<file path="config.mk">
export PLATFORM = asap7
export DESIGN_NAME = rv_decode_stage_flat
export DESIGN_NICKNAME = d
export VERILOG_FILES = /design/src/rtl/rv_decode_pkg.sv /design/src/rtl/rv_decode_if.sv /design/src/rtl/rv_imm_gen.sv /design/src/rtl/rv_decode_stage.sv /design/src/flat_wrapper.sv
export SDC_FILE = /design/constraint.sdc
export NUM_CORES = 1
export LEC_CHECK = 0
export BUFFER_PORTS_ARGS = -buffer_cell BUFx2_ASAP7_75t_R
export CAP_MARGIN = 20
export CELL_PAD_IN_SITES_DETAIL_PLACEMENT = 0
export CELL_PAD_IN_SITES_GLOBAL_PLACEMENT = 1
export CORE_MARGIN = 1
export CORE_UTILIZATION = 43
export CORNER = BC
export CTS_BUF_LIST = BUFx8_ASAP7_75t_R
export CTS_CLUSTER_DIAMETER = 50
export DETAILED_ROUTE_END_ITERATION = 7
export PLACE_DENSITY_LB_ADDON = 0.1
export SYNTH_ARGS = -nofsm -noshare
export SYNTH_HDL_FRONTEND = slang
export SYNTH_HIERARCHICAL = 1
export SYNTH_MINIMUM_KEEP_SIZE = 0
export SYNTH_SLANG_ARGS = --single-unit
</file>
<file path="constraint.sdc">
# times in ps, capacitances in fF
create_clock -name clk -period 326 [get_ports clk]
set_input_delay 0 -clock clk [delete_from_list [all_inputs] [get_ports clk]]
set_output_delay 0 -clock clk [all_outputs]
set_load 0.5 [all_outputs]
</file>
<file path="src/rtl/rv_decode_pkg.sv">
// Shared decode constants and types: RV32I/RV64I opcodes, funct fields,
// the instruction format code and the per-entry control bundle.
package rv_decode_pkg;

  localparam logic [6:0] OPC_LUI    = 7'b0110111;
  localparam logic [6:0] OPC_AUIPC  = 7'b0010111;
  localparam logic [6:0] OPC_JAL    = 7'b1101111;
  localparam logic [6:0] OPC_JALR   = 7'b1100111;
  localparam logic [6:0] OPC_BRANCH = 7'b1100011;
  localparam logic [6:0] OPC_LOAD   = 7'b0000011;
  localparam logic [6:0] OPC_STORE  = 7'b0100011;
  localparam logic [6:0] OPC_OPIMM  = 7'b0010011;
  localparam logic [6:0] OPC_OP     = 7'b0110011;
  localparam logic [6:0] OPC_FENCE  = 7'b0001111;
  localparam logic [6:0] OPC_SYSTEM = 7'b1110011;

  localparam logic [2:0] F3_JALR    = 3'b000;
  localparam logic [2:0] F3_BR_RSV0 = 3'b010;
  localparam logic [2:0] F3_BR_RSV1 = 3'b011;
  localparam logic [2:0] F3_LB      = 3'b000;
  localparam logic [2:0] F3_LH      = 3'b001;
  localparam logic [2:0] F3_LW      = 3'b010;
  localparam logic [2:0] F3_LD      = 3'b011;
  localparam logic [2:0] F3_LBU     = 3'b100;
  localparam logic [2:0] F3_LHU     = 3'b101;
  localparam logic [2:0] F3_LWU     = 3'b110;
  localparam logic [2:0] F3_SB      = 3'b000;
  localparam logic [2:0] F3_SH      = 3'b001;
  localparam logic [2:0] F3_SW      = 3'b010;
  localparam logic [2:0] F3_SD      = 3'b011;
  localparam logic [2:0] F3_ADD_SUB = 3'b000;
  localparam logic [2:0] F3_SLL     = 3'b001;
  localparam logic [2:0] F3_SRL_SRA = 3'b101;

  localparam logic [6:0] F7_BASE = 7'b0000000;
  localparam logic [6:0] F7_ALT  = 7'b0100000;
  localparam logic [5:0] F6_BASE = 6'b000000;
  localparam logic [5:0] F6_ALT  = 6'b010000;

  localparam logic [31:0] INSTR_ECALL  = 32'h0000_0073;
  localparam logic [31:0] INSTR_EBREAK = 32'h0010_0073;

  typedef enum logic [2:0] {
    FMT_R    = 3'd0,
    FMT_I    = 3'd1,
    FMT_S    = 3'd2,
    FMT_B    = 3'd3,
    FMT_U    = 3'd4,
    FMT_J    = 3'd5,
    FMT_NONE = 3'd7
  } fmt_e;

  typedef struct packed {
    fmt_e fmt;
    logic rd_we;
    logic rs1_en;
    logic rs2_en;
    logic illegal;
  } ctl_t;

endpackage

</file>
<file path="src/rtl/rv_decode_if.sv">
// Fetch-to-decode and decode-to-execute handshake bundle; master is the
// surrounding pipeline (offers instructions, consumes entries), slave is the decoder.
interface rv_decode_if
  import rv_decode_pkg::*;
#(
  parameter int XLEN = 32
);
  logic            in_valid;
  logic            in_ready;
  logic [31:0]     in_instr;
  logic [XLEN-1:0] in_pc;

  logic            out_valid;
  logic            out_ready;
  logic [XLEN-1:0] out_pc;
  logic [6:0]      out_opcode;
  fmt_e            out_fmt;
  logic [4:0]      out_rd;
  logic [4:0]      out_rs1;
  logic [4:0]      out_rs2;
  logic [2:0]      out_f3;
  logic [6:0]      out_f7;
  logic [XLEN-1:0] out_imm;
  logic            out_rd_we;
  logic            out_rs1_en;
  logic            out_rs2_en;
  logic            out_illegal;

  modport master (
    output in_valid, in_instr, in_pc, out_ready,
    input  in_ready, out_valid, out_pc, out_opcode, out_fmt, out_rd, out_rs1,
           out_rs2, out_f3, out_f7, out_imm, out_rd_we, out_rs1_en, out_rs2_en,
           out_illegal
  );

  modport slave (
    input  in_valid, in_instr, in_pc, out_ready,
    output in_ready, out_valid, out_pc, out_opcode, out_fmt, out_rd, out_rs1,
           out_rs2, out_f3, out_f7, out_imm, out_rd_we, out_rs1_en, out_rs2_en,
           out_illegal
  );
endinterface

</file>
<file path="src/rtl/rv_imm_gen.sv">
// Immediate generator: combinational, zero latency, no flow control.
// Formats without an immediate (R, NONE) yield zero.
module rv_imm_gen
  import rv_decode_pkg::*;
#(
  parameter int XLEN = 32
) (
  input  logic [31:7]     i_instr,
  input  fmt_e            i_fmt,
  output logic [XLEN-1:0] o_imm
);

  logic [11:0] w_imm_i;
  logic [11:0] w_imm_s;
  logic [12:0] w_imm_b;
  logic [31:0] w_imm_u;
  logic [20:0] w_imm_j;

  assign w_imm_i = i_instr[31:20];
  assign w_imm_s = {i_instr[31:25], i_instr[11:7]};
  assign w_imm_b = {i_instr[31], i_instr[7], i_instr[30:25], i_instr[11:8], 1'b0};
  assign w_imm_u = {i_instr[31:12], 12'b0};
  assign w_imm_j = {i_instr[31], i_instr[19:12], i_instr[20], i_instr[30:21], 1'b0};

  // Signed size casts replicate instr[31] up to XLEN.
  always_comb begin
    o_imm = '0;
    case (i_fmt)
      FMT_I:   o_imm = XLEN'($signed(w_imm_i));
      FMT_S:   o_imm = XLEN'($signed(w_imm_s));
      FMT_B:   o_imm = XLEN'($signed(w_imm_b));
      FMT_U:   o_imm = XLEN'($signed(w_imm_u));
      FMT_J:   o_imm = XLEN'($signed(w_imm_j));
      default: o_imm = '0;
    endcase
  end

endmodule

</file>
<file path="src/rtl/rv_decode_stage.sv">
// RV32I/RV64I decode stage: 1-cycle registered output, 1 instr/cycle throughput.
// Output entry holds while out_ready=0; in_ready = !out_valid | out_ready, gated by flush.
module rv_decode_stage
  import rv_decode_pkg::*;
#(
  parameter int XLEN  = 32,
  parameter int CNT_W = 16
) (
  input  logic             clk,
  input  logic             rst_n,
  input  logic             flush,
  rv_decode_if.slave       dec,
  output logic [CNT_W-1:0] illegal_cnt
);

  generate
    if (XLEN != 32 && XLEN != 64) begin : g_bad_xlen
      $error("rv_decode_stage: XLEN must be 32 or 64");
    end
  endgenerate

  localparam bit IS_RV64 = (XLEN == 64);

  logic [31:0]     w_instr;
  logic [6:0]      w_opc;
  logic [2:0]      w_f3;
  logic [6:0]      w_f7;
  logic [5:0]      w_f6;
  logic            w_legal;
  fmt_e            w_fmt;
  logic            w_rd_we;
  logic            w_rs1_en;
  logic            w_rs2_en;
  ctl_t            w_ctl;
  logic [XLEN-1:0] w_imm;
  logic            w_in_rdy;
  logic            w_acc;

  logic             r_vld;
  logic [31:0]      r_instr;
  logic [XLEN-1:0]  r_pc;
  logic [XLEN-1:0]  r_imm;
  ctl_t             r_ctl;
  logic [CNT_W-1:0] r_cnt;

  assign w_instr = dec.in_instr;
  assign w_opc   = w_instr[6:0];
  assign w_f3    = w_instr[14:12];
  assign w_f7    = w_instr[31:25];
  assign w_f6    = w_instr[31:26];

  // Format, register usage and legality before the illegal override.
  always_comb begin
    w_legal  = 1'b0;
    w_fmt    = FMT_NONE;
    w_rd_we  = 1'b0;
    w_rs1_en = 1'b0;
    w_rs2_en = 1'b0;
    if (w_instr[1:0] == 2'b11) begin
      case (w_opc)
        OPC_LUI, OPC_AUIPC: begin
          w_fmt   = FMT_U;
          w_rd_we = 1'b1;
          w_legal = 1'b1;
        end
        OPC_JAL: begin
          w_fmt   = FMT_J;
          w_rd_we = 1'b1;
          w_legal = 1'b1;
        end
        OPC_JALR: begin
          w_fmt    = FMT_I;
          w_rs1_en = 1'b1;
          w_rd_we  = 1'b1;
          w_legal  = (w_f3 == F3_JALR);
        end
        OPC_BRANCH: begin
          w_fmt    = FMT_B;
          w_rs1_en = 1'b1;
          w_rs2_en = 1'b1;
          w_legal  = (w_f3 != F3_BR_RSV0) && (w_f3 != F3_BR_RSV1);
        end
        OPC_LOAD: begin
          w_fmt    = FMT_I;
          w_rs1_en = 1'b1;
          w_rd_we  = 1'b1;
          case (w_f3)
            F3_LB, F3_LH, F3_LW, F3_LBU, F3_LHU: w_legal = 1'b1;
            F3_LD, F3_LWU:                       w_legal = IS_RV64;
            default:                             w_legal = 1'b0;
          endcase
        end
        OPC_STORE: begin
          w_fmt    = FMT_S;
          w_rs1_en = 1'b1;
          w_rs2_en = 1'b1;
          case (w_f3)
            F3_SB, F3_SH, F3_SW: w_legal = 1'b1;
            F3_SD:               w_legal = IS_RV64;
            default:             w_legal = 1'b0;
          endcase
        end
        OPC_OPIMM: begin
          w_fmt    = FMT_I;
          w_rs1_en = 1'b1;
          w_rd_we  = 1'b1;
          // RV64 shamt is 6 bits wide, so instr[25] belongs to the shift amount.
          case (w_f3)
            F3_SLL:     w_legal = IS_RV64 ? (w_f6 == F6_BASE) : (w_f7 == F7_BASE);
            F3_SRL_SRA: w_legal = IS_RV64 ? ((w_f6 == F6_BASE) || (w_f6 == F6_ALT))
                                          : ((w_f7 == F7_BASE) || (w_f7 == F7_ALT));
            default:    w_legal = 1'b1;
          endcase
        end
        OPC_OP: begin
          w_fmt    = FMT_R;
          w_rs1_en = 1'b1;
          w_rs2_en = 1'b1;
          w_rd_we  = 1'b1;
          w_legal  = (w_f7 == F7_BASE) ||
                     ((w_f7 == F7_ALT) && ((w_f3 == F3_ADD_SUB) || (w_f3 == F3_SRL_SRA)));
        end
        OPC_FENCE: begin
          w_fmt   = FMT_I;
          w_legal = 1'b1;
        end
        OPC_SYSTEM: begin
          w_fmt   = FMT_I;
          w_legal = (w_instr == INSTR_ECALL) || (w_instr == INSTR_EBREAK);
        end
        default: w_legal = 1'b0;
      endcase
    end
  end

  always_comb begin
    w_ctl         = '0;
    w_ctl.fmt     = w_legal ? w_fmt : FMT_NONE;
    w_ctl.rd_we   = w_legal & w_rd_we & (w_instr[11:7] != 5'd0);
    w_ctl.rs1_en  = w_legal & w_rs1_en;
    w_ctl.rs2_en  = w_legal & w_rs2_en;
    w_ctl.illegal = ~w_legal;
  end

  rv_imm_gen #(
    .XLEN (XLEN)
  ) u_imm_gen (
    .i_instr (w_instr[31:7]),
    .i_fmt   (w_ctl.fmt),
    .o_imm   (w_imm)
  );

  assign w_in_rdy = (~r_vld | dec.out_ready) & ~flush;
  assign w_acc    = dec.in_valid & w_in_rdy;

  always_ff @(posedge clk or negedge rst_n) begin
    if (!rst_n) begin
      r_vld   <= 1'b0;
      r_instr <= '0;
      r_pc    <= '0;
      r_imm   <= '0;
      r_ctl   <= '0;
      r_cnt   <= '0;
    end else if (flush) begin
      r_vld <= 1'b0;
    end else if (w_acc) begin
      r_vld   <= 1'b1;
      r_instr <= w_instr;
      r_pc    <= dec.in_pc;
      r_imm   <= w_imm;
      r_ctl   <= w_ctl;
      if (w_ctl.illegal && (r_cnt != {CNT_W{1'b1}})) begin
        r_cnt <= r_cnt + CNT_W'(1);
      end
    end else if (dec.out_ready) begin
      r_vld <= 1'b0;
    end
  end

  assign dec.in_ready    = w_in_rdy;
  assign dec.out_valid   = r_vld;
  assign dec.out_pc      = r_pc;
  assign dec.out_opcode  = r_instr[6:0];
  assign dec.out_fmt     = r_ctl.fmt;
  assign dec.out_rd      = r_instr[11:7];
  assign dec.out_rs1     = r_instr[19:15];
  assign dec.out_rs2     = r_instr[24:20];
  assign dec.out_f3      = r_instr[14:12];
  assign dec.out_f7      = r_instr[31:25];
  assign dec.out_imm     = r_imm;
  assign dec.out_rd_we   = r_ctl.rd_we;
  assign dec.out_rs1_en  = r_ctl.rs1_en;
  assign dec.out_rs2_en  = r_ctl.rs2_en;
  assign dec.out_illegal = r_ctl.illegal;
  assign illegal_cnt     = r_cnt;

endmodule

</file>
<file path="src/flat_wrapper.sv">
// flat-port wrapper written by rule: the top's interface ports become plain ports
module rv_decode_stage_flat import rv_decode_pkg::*;
#(
  parameter int XLEN  = 32,
  parameter int CNT_W = 16
)
  (clk, rst_n, flush, illegal_cnt, dec_in_valid, dec_in_instr, dec_in_pc, dec_out_ready, dec_in_ready, dec_out_valid, dec_out_pc, dec_out_opcode, dec_out_fmt, dec_out_rd, dec_out_rs1, dec_out_rs2, dec_out_f3, dec_out_f7, dec_out_imm, dec_out_rd_we, dec_out_rs1_en, dec_out_rs2_en, dec_out_illegal);
  rv_decode_if #(.XLEN(XLEN)) dec_i ();
  input  logic clk;
  input  logic rst_n;
  input  logic flush;
  output logic [CNT_W-1:0] illegal_cnt;
  input wire logic [$bits(dec_i.in_valid)-1:0] dec_in_valid;
  input wire logic [$bits(dec_i.in_instr)-1:0] dec_in_instr;
  input wire logic [$bits(dec_i.in_pc)-1:0] dec_in_pc;
  input wire logic [$bits(dec_i.out_ready)-1:0] dec_out_ready;
  output wire logic [$bits(dec_i.in_ready)-1:0] dec_in_ready;
  output wire logic [$bits(dec_i.out_valid)-1:0] dec_out_valid;
  output wire logic [$bits(dec_i.out_pc)-1:0] dec_out_pc;
  output wire logic [$bits(dec_i.out_opcode)-1:0] dec_out_opcode;
  output wire logic [$bits(dec_i.out_fmt)-1:0] dec_out_fmt;
  output wire logic [$bits(dec_i.out_rd)-1:0] dec_out_rd;
  output wire logic [$bits(dec_i.out_rs1)-1:0] dec_out_rs1;
  output wire logic [$bits(dec_i.out_rs2)-1:0] dec_out_rs2;
  output wire logic [$bits(dec_i.out_f3)-1:0] dec_out_f3;
  output wire logic [$bits(dec_i.out_f7)-1:0] dec_out_f7;
  output wire logic [$bits(dec_i.out_imm)-1:0] dec_out_imm;
  output wire logic [$bits(dec_i.out_rd_we)-1:0] dec_out_rd_we;
  output wire logic [$bits(dec_i.out_rs1_en)-1:0] dec_out_rs1_en;
  output wire logic [$bits(dec_i.out_rs2_en)-1:0] dec_out_rs2_en;
  output wire logic [$bits(dec_i.out_illegal)-1:0] dec_out_illegal;
  assign dec_i.in_valid = dec_in_valid;
  assign dec_i.in_instr = dec_in_instr;
  assign dec_i.in_pc = dec_in_pc;
  assign dec_i.out_ready = dec_out_ready;
  assign dec_in_ready = dec_i.in_ready;
  assign dec_out_valid = dec_i.out_valid;
  assign dec_out_pc = dec_i.out_pc;
  assign dec_out_opcode = dec_i.out_opcode;
  assign dec_out_fmt = dec_i.out_fmt;
  assign dec_out_rd = dec_i.out_rd;
  assign dec_out_rs1 = dec_i.out_rs1;
  assign dec_out_rs2 = dec_i.out_rs2;
  assign dec_out_f3 = dec_i.out_f3;
  assign dec_out_f7 = dec_i.out_f7;
  assign dec_out_imm = dec_i.out_imm;
  assign dec_out_rd_we = dec_i.out_rd_we;
  assign dec_out_rs1_en = dec_i.out_rs1_en;
  assign dec_out_rs2_en = dec_i.out_rs2_en;
  assign dec_out_illegal = dec_i.out_illegal;
  rv_decode_stage #(.XLEN(XLEN), .CNT_W(CNT_W)) u_core (.clk(clk), .rst_n(rst_n), .flush(flush), .dec(dec_i), .illegal_cnt(illegal_cnt));
endmodule
</file>
==> results.cfg, run 1 <==
[clocking]
htreeDepth = 4
cts.path.max_buffers = 2
cts_tree = built
clk_latency_ps = 48
clkSinkCount = 120
clock-root-buffer = BUFx8
tritoncts.num_buffers = 17
ctsResizeCount = 0
cts.clk_slew.worst_paths_ps = 13

[die]
die_area_um2 = 270.5
die_h_um = 16.45
pin_count = 190
core_area_um2 = 206.3
initial_core_util_pct = 43.50
rows = 53
die-width_um = 16.45

[placed_design]
io_buffers = 189
hpwl_um = 1603
gp_congestion = 0.5599

[synthesis]
syn-instance-count = 652
ys_ff_latch = 120
ys_seq_area_share_pct = 50.69
postSynthAreaPerCell_um2 = 0.1376
syn_area_um2 = 89.74
yosys_warnings = 34
synth-simple-area-share_pct = 21.45
ys.flop_type = DFFASRHQNx1
synth_largest_area_cell = DFFASRHQNx1
synthArstFlopShare_pct = 100.0
yosysTopAreaCellShare_pct = 50.69
synth.area.top_cells = DFFASRHQNx1 (51%), AO21x1 (11%), AND3x1 (11%)
synthAdderAreaFrac_pct = 0
synth_comb_area_leader = simple AND/OR/NAND/NOR gates
synth_most_common_cell = INVx1
synth_xor_area_share_pct = 2.827
synth.distinct_cells = 35
synth_common_cells = INVx1 (128), DFFASRHQNx1 (120), AO21x1 (114)
synth_compound_area_share_pct = 14.49

[detailed_routing]
wl_per_cell_um = 1.938
ant_nets = 0
drc = 0
initialDrtViolationCount = 193
via_per_inst = 6.325
dr.pass1.iters = 4
drt-total-wl_um = 2401
vias = 7837

[final_layout]
diodes = 0
filler_cell_count = 1142
drive_above_1_share_pct = 42.01
multi_input_area_um2 = 34.90
finalNetCount = 1191
syn_to_final_growth_pct = 40.96
finish.utilization_pct = 61.31
ff_latch_area_um2 = 45.49

[job]
max-cap-violations = 0

[critical_path]
start_kind = register
end_kind = register
arrival_ps = 314
crit_required_ps = 359
crit_type = register to register
crit_fanout = 15

[grt]
grt_first_pass_wirelength_um = 3780
grt_start_max_net_pins = 71
grt_pass1_vias = 7598
grt_usage_pct = 10.99
gr-total-overflow = 0

[power]
leakage_nw = 65.62
peakVddDrop_mv = 4.403
p_per_area_mw_per_mm2 = 11130

[timing]
relSlewSlack_pct = 53.65
finalClockSkew_ps = 3.473
period_share_pct = 86.02
fmax_ghz = 3.566
period_needed_ps = 280.4
rsz0062_at_grt = false
hold_ws_ps = 0.5251
setup_violations = 0
slew_violations = 0
setup_tns_ps = 0
tightest_slew_ps = 148.3
hold_viol_final = 0

[worst_hold_path]
min_path_type = input port to register

[run_status]
outcome = complete, no violations
registers in the layout, indices dropped and copies added (netlist names):
| register | count |
|---|---|
| u_core/r_instr | 32 |
| u_core/dec.out_pc | 32 |
| u_core/dec.out_rd_we | 1 |
| u_core/dec.out_valid | 1 |
| u_core/dec.out_fmt | 3 |
| u_core/illegal_cnt | 16 |
| u_core/dec.out_rs1_en | 1 |
| u_core/dec.out_imm | 32 |
| u_core/dec.out_rs2_en | 1 |
| u_core/dec.out_illegal | 1 |
critical path, stage by stage (launching register included):
cell	delay, ps
DFFASRHQNx1	51
OR5x1	39
OR3x2	30
OR5x1	43
OR3x1	29
NAND2x2	24
OR5x1	26
XNOR2x2	21
logic make-up after synthesis:
logic type      Yosys count
flops                   120
xor+xnor                 15
simple gates            200
buf+inv                 176
other cells               1
compound gates          140
area by class of cell:
type                            instances  area share (%)
Clock buffer                           20           2.766
Clock inverter                         10          0.5187
Inverter                              131           4.564
Multi-Input combinational cell        355           27.59
Sequential cell                       120           35.96
Tap cell                              106           2.444
Tie cell                              120           4.149
Timing Repair Buffer                  377           22.00
final timing paths:
kind,startpoint,to,slack [ps],cells past startpoint
worst max-delay path,u_core/illegal_cnt[1],u_core/illegal_cnt[13],46,7
worst min-delay path,dec_in_instr[16],u_core/r_instr[16],0.5,5
worst max register to register,u_core/illegal_cnt[1],u_core/illegal_cnt[13],46,7
worst min register to register,u_core/illegal_cnt[15],u_core/illegal_cnt[15],41,1
max in group asynchronous,rst_n,u_core/r_instr[25],244,6
min in group asynchronous,rst_n,u_core/dec.out_fmt[0],12,5
metrics by stage:
stage | cell area (um2) | setup WS (ps) | instances | total power (W)
after floorplan | 94.95 | 42.41 | 771 | 0.0007298
after global placement | 109.4 | 25.47 | 1032 | 0.0008619
after detailed placement | 109.4 | 21.95 | 1032 | 0.0008647
after CTS | 126.5 | 46.20 | 1239 | 0.001413
after global routing | 126.5 | 37.83 | 1239 | 0.001454
final | 126.5 | 45.59 | 1239 | 0.001408
power by group:
part / internal [W] / leakage [nW] / total [W] / switching (W)
combinational: 0.000197 / 49.0 / 0.000381 / 0.000184
clock: 0.000287 / 3.45 / 0.000506 / 0.000219
sequential: 0.000494 / 13.2 / 0.000521 / 0.0000268
total: 0.000979 / 65.6 / 0.00141 / 0.000430
routing by layer:
layer / share of wire [%] / routed length [um] / GRT usage, % / vias up
M6: 0 / 0 / 0 / 0
M7: 0 / 0 / 0 / -
M4: 10 / 239 / 3.840 / 110
M3: 50 / 1202 / 22.93 / 528
M5: 4.2 / 101 / 3.143 / 0
M1: - / - / - / 2941
M2: 36 / 856 / 23.92 / 4258
layout by cell type, fill, tap and decap left out, drive strengths merged, types with 11 or more instances in the layout:
master,instances
BUF,397
AND3,113
AO21,115
OR2,15
OR4,17
OR3,15
DFFASRHQN,120
AND2,15
XNOR2,14
INV,141
TIEHI,120
NAND2,11
repair_timing:
item	4_1_cts	5_1_grt
setup buffers	0	0
hold buffers	177	0
setup endpoints to repair	0	0
hold endpoints to repair	151	0
Note: power is estimated with default switching activity, not from simulation.
==> run 2, diff against run 1 <==
==> constraint.sdc (replaced) <==
# times in ps, capacitances in fF
create_clock -name clk -period 274 [get_ports clk]
set_input_delay 0 -clock clk [delete_from_list [all_inputs] [get_ports clk]]
set_output_delay 0 -clock clk [all_outputs]
set_load 0.5 [all_outputs]
==> results.cfg, run 2 (synthesis gave the netlist of run 1 again) <==
[timing]
layout_setup_ws_ps = 7.179
period_needed_ps = 266.8
setup_tns_ps = 0
slew_violations = 0
tightest_slew_ps = 211.4
period_share_pct = 97.38
rsz0062_at_grt = false
hold_ws_ps = 2.845
setup_violations = 0
finalClockSkew_ps = 3.100
fmax_ghz = 3.748
relSlewSlack_pct = 33.94
hold_viol_final = 0

[final_layout]
syn_to_final_growth_pct = 44.24
drive_above_1_share_pct = 43.56
finalNetCount = 1221
multi_input_area_um2 = 35.02
layout_commonest_cell = BUFx2
ff_latch_area_um2 = 45.49
diodes = 0
filler_cell_count = 1139
final_cell_mix = BUFx2 (353), INVx1 (131), DFFASRHQNx1 (120), TIEHIx1 (120), AO21x1 (114)

[detailed_routing]
drt-total-wl_um = 2412
vias = 7934
dr.pass1.iters = 4
via_per_inst = 6.247
initialDrtViolationCount = 208
maxUsedRoutingLayer = M5
ant_nets = 0
wl_m4_um = 239
wl_per_cell_um = 1.899
drc = 0
wl_m3_um = 1209
wl_m2_um = 872

[critical_path]
end_kind = register
arrival_ps = 299
path_common_cell = OR5x1
endpoint = u_core/illegal_cnt[13]
path_delay_family = simple AND/OR/NAND/NOR gates
crit_type = register to register
rr_endpoint = u_core/illegal_cnt[13]
critical_path_depth = 7
critical-path-max-stage-delay_ps = 46
worstSetupStartpoint = u_core/illegal_cnt[3]
start_kind = register
crit_required_ps = 306
rr_startpoint = u_core/illegal_cnt[3]
cp_slowest_cell = DFFASRHQNx1
crit_fanout = 15
crit_buf_inv = 0
r2r_slack_ps = 7
crit_chain = OR5x1 > OR3x2 > OR5x1 > OR3x1 > NAND2x2 > OR5x1 > XNOR2x2
reg2regPathDepth = 7

[clocking]
cts.clk_slew.worst_paths_ps = 12
cts.path.max_buffers = 2
clk_latency_ps = 47
tritoncts.num_buffers = 17
cts_tree = built
htreeDepth = 4
ctsResizeCount = 0
clkSinkCount = 120
clock-root-buffer = BUFx8

[grt]
grt_first_pass_wirelength_um = 3757
grt_pass1_vias = 7575
grt_usage_pct = 10.95
grt_start_max_net_pins = 70
gr-total-overflow = 0

[run_status]
outcome = complete, no violations

[worst_hold_path]
worstHoldStart = dec_in_instr[27]
min_path_type = input port to register

[die]
rows = 53
pin_count = 190
die_area_um2 = 270.5
initial_core_util_pct = 43.50
die-width_um = 16.45
core_area_um2 = 206.3
die_h_um = 16.45

[power]
leakage_nw = 69.22
p_per_area_mw_per_mm2 = 12980
peakVddDrop_mv = 4.220

[placed_design]
dp_slack_ps = -9.672
hpwl_um = 1656
gp_congestion = 0.5627
io_buffers = 189

[job]
max-cap-violations = 0
run 2: stage by stage:
stage          power (W)  cell area [um2]  cells  utilization (%)
2_1_floorplan  0.0008690            95.13    771                -
3_3_place_gp    0.001047            113.3   1073            54.89
3_5_place_dp    0.001052            113.3   1073            54.89
4_1_cts         0.001685            129.4   1269            62.70
5_1_grt         0.001735            129.4   1270            62.74
6_report        0.001681            129.4   1270            62.74
run 2: worst min-delay path by stage:
| stage | to | depth (start not counted) |
|---|---|---|
| floorplan | u_core/dec.out_fmt[0] | 0 |
| global placement | u_core/dec.out_valid | 3 |
| detailed placement | u_core/dec.out_valid | 3 |
| CTS | u_core/r_instr[26] | 5 |
| global route | u_core/r_instr[27] | 5 |
| finish | u_core/r_instr[27] | 5 |
run 2: per-layer routing:
layer | global-route usage (%) | vias up
M2 | 24.16 | 4322
M1 | - | 3004
M6 | 0 | 0
M5 | 2.868 | 0
M3 | 22.92 | 494
M7 | 0 | -
M4 | 3.664 | 114
run 2: power breakdown:
part | internal [W] | total, W | switching (W)
clock network | 0.000327 | 0.000587 | 0.000260
logic | 0.000251 | 0.000476 | 0.000226
registers | 0.000588 | 0.000617 | 0.0000292
total | 0.00117 | 0.00168 | 0.000515
run 2: timing repair:
action,4_1_cts,5_1_grt
hold endpoints to repair,132,0
hold buffers,165,0
setup buffers,0,1
setup endpoints to repair,0,1
run 2: cell type report:
cell class              instances  area share (%)
flip-flops and latches        120           35.14
tie cells                     120           4.055
multi-input cells             355           27.06
well taps                     106           2.388
clock buffers                  19           2.568
repair buffers                407           23.76
inverters                     131           4.460
clock inverters                12          0.5745
run 2: worst register-to-register path, delay by kind of cell, from the launching register on:
family | cells | stage delay (ps)
AND/OR/NAND/NOR | 6 | 185
flip-flops | 1 | 46
XOR/XNOR | 1 | 21
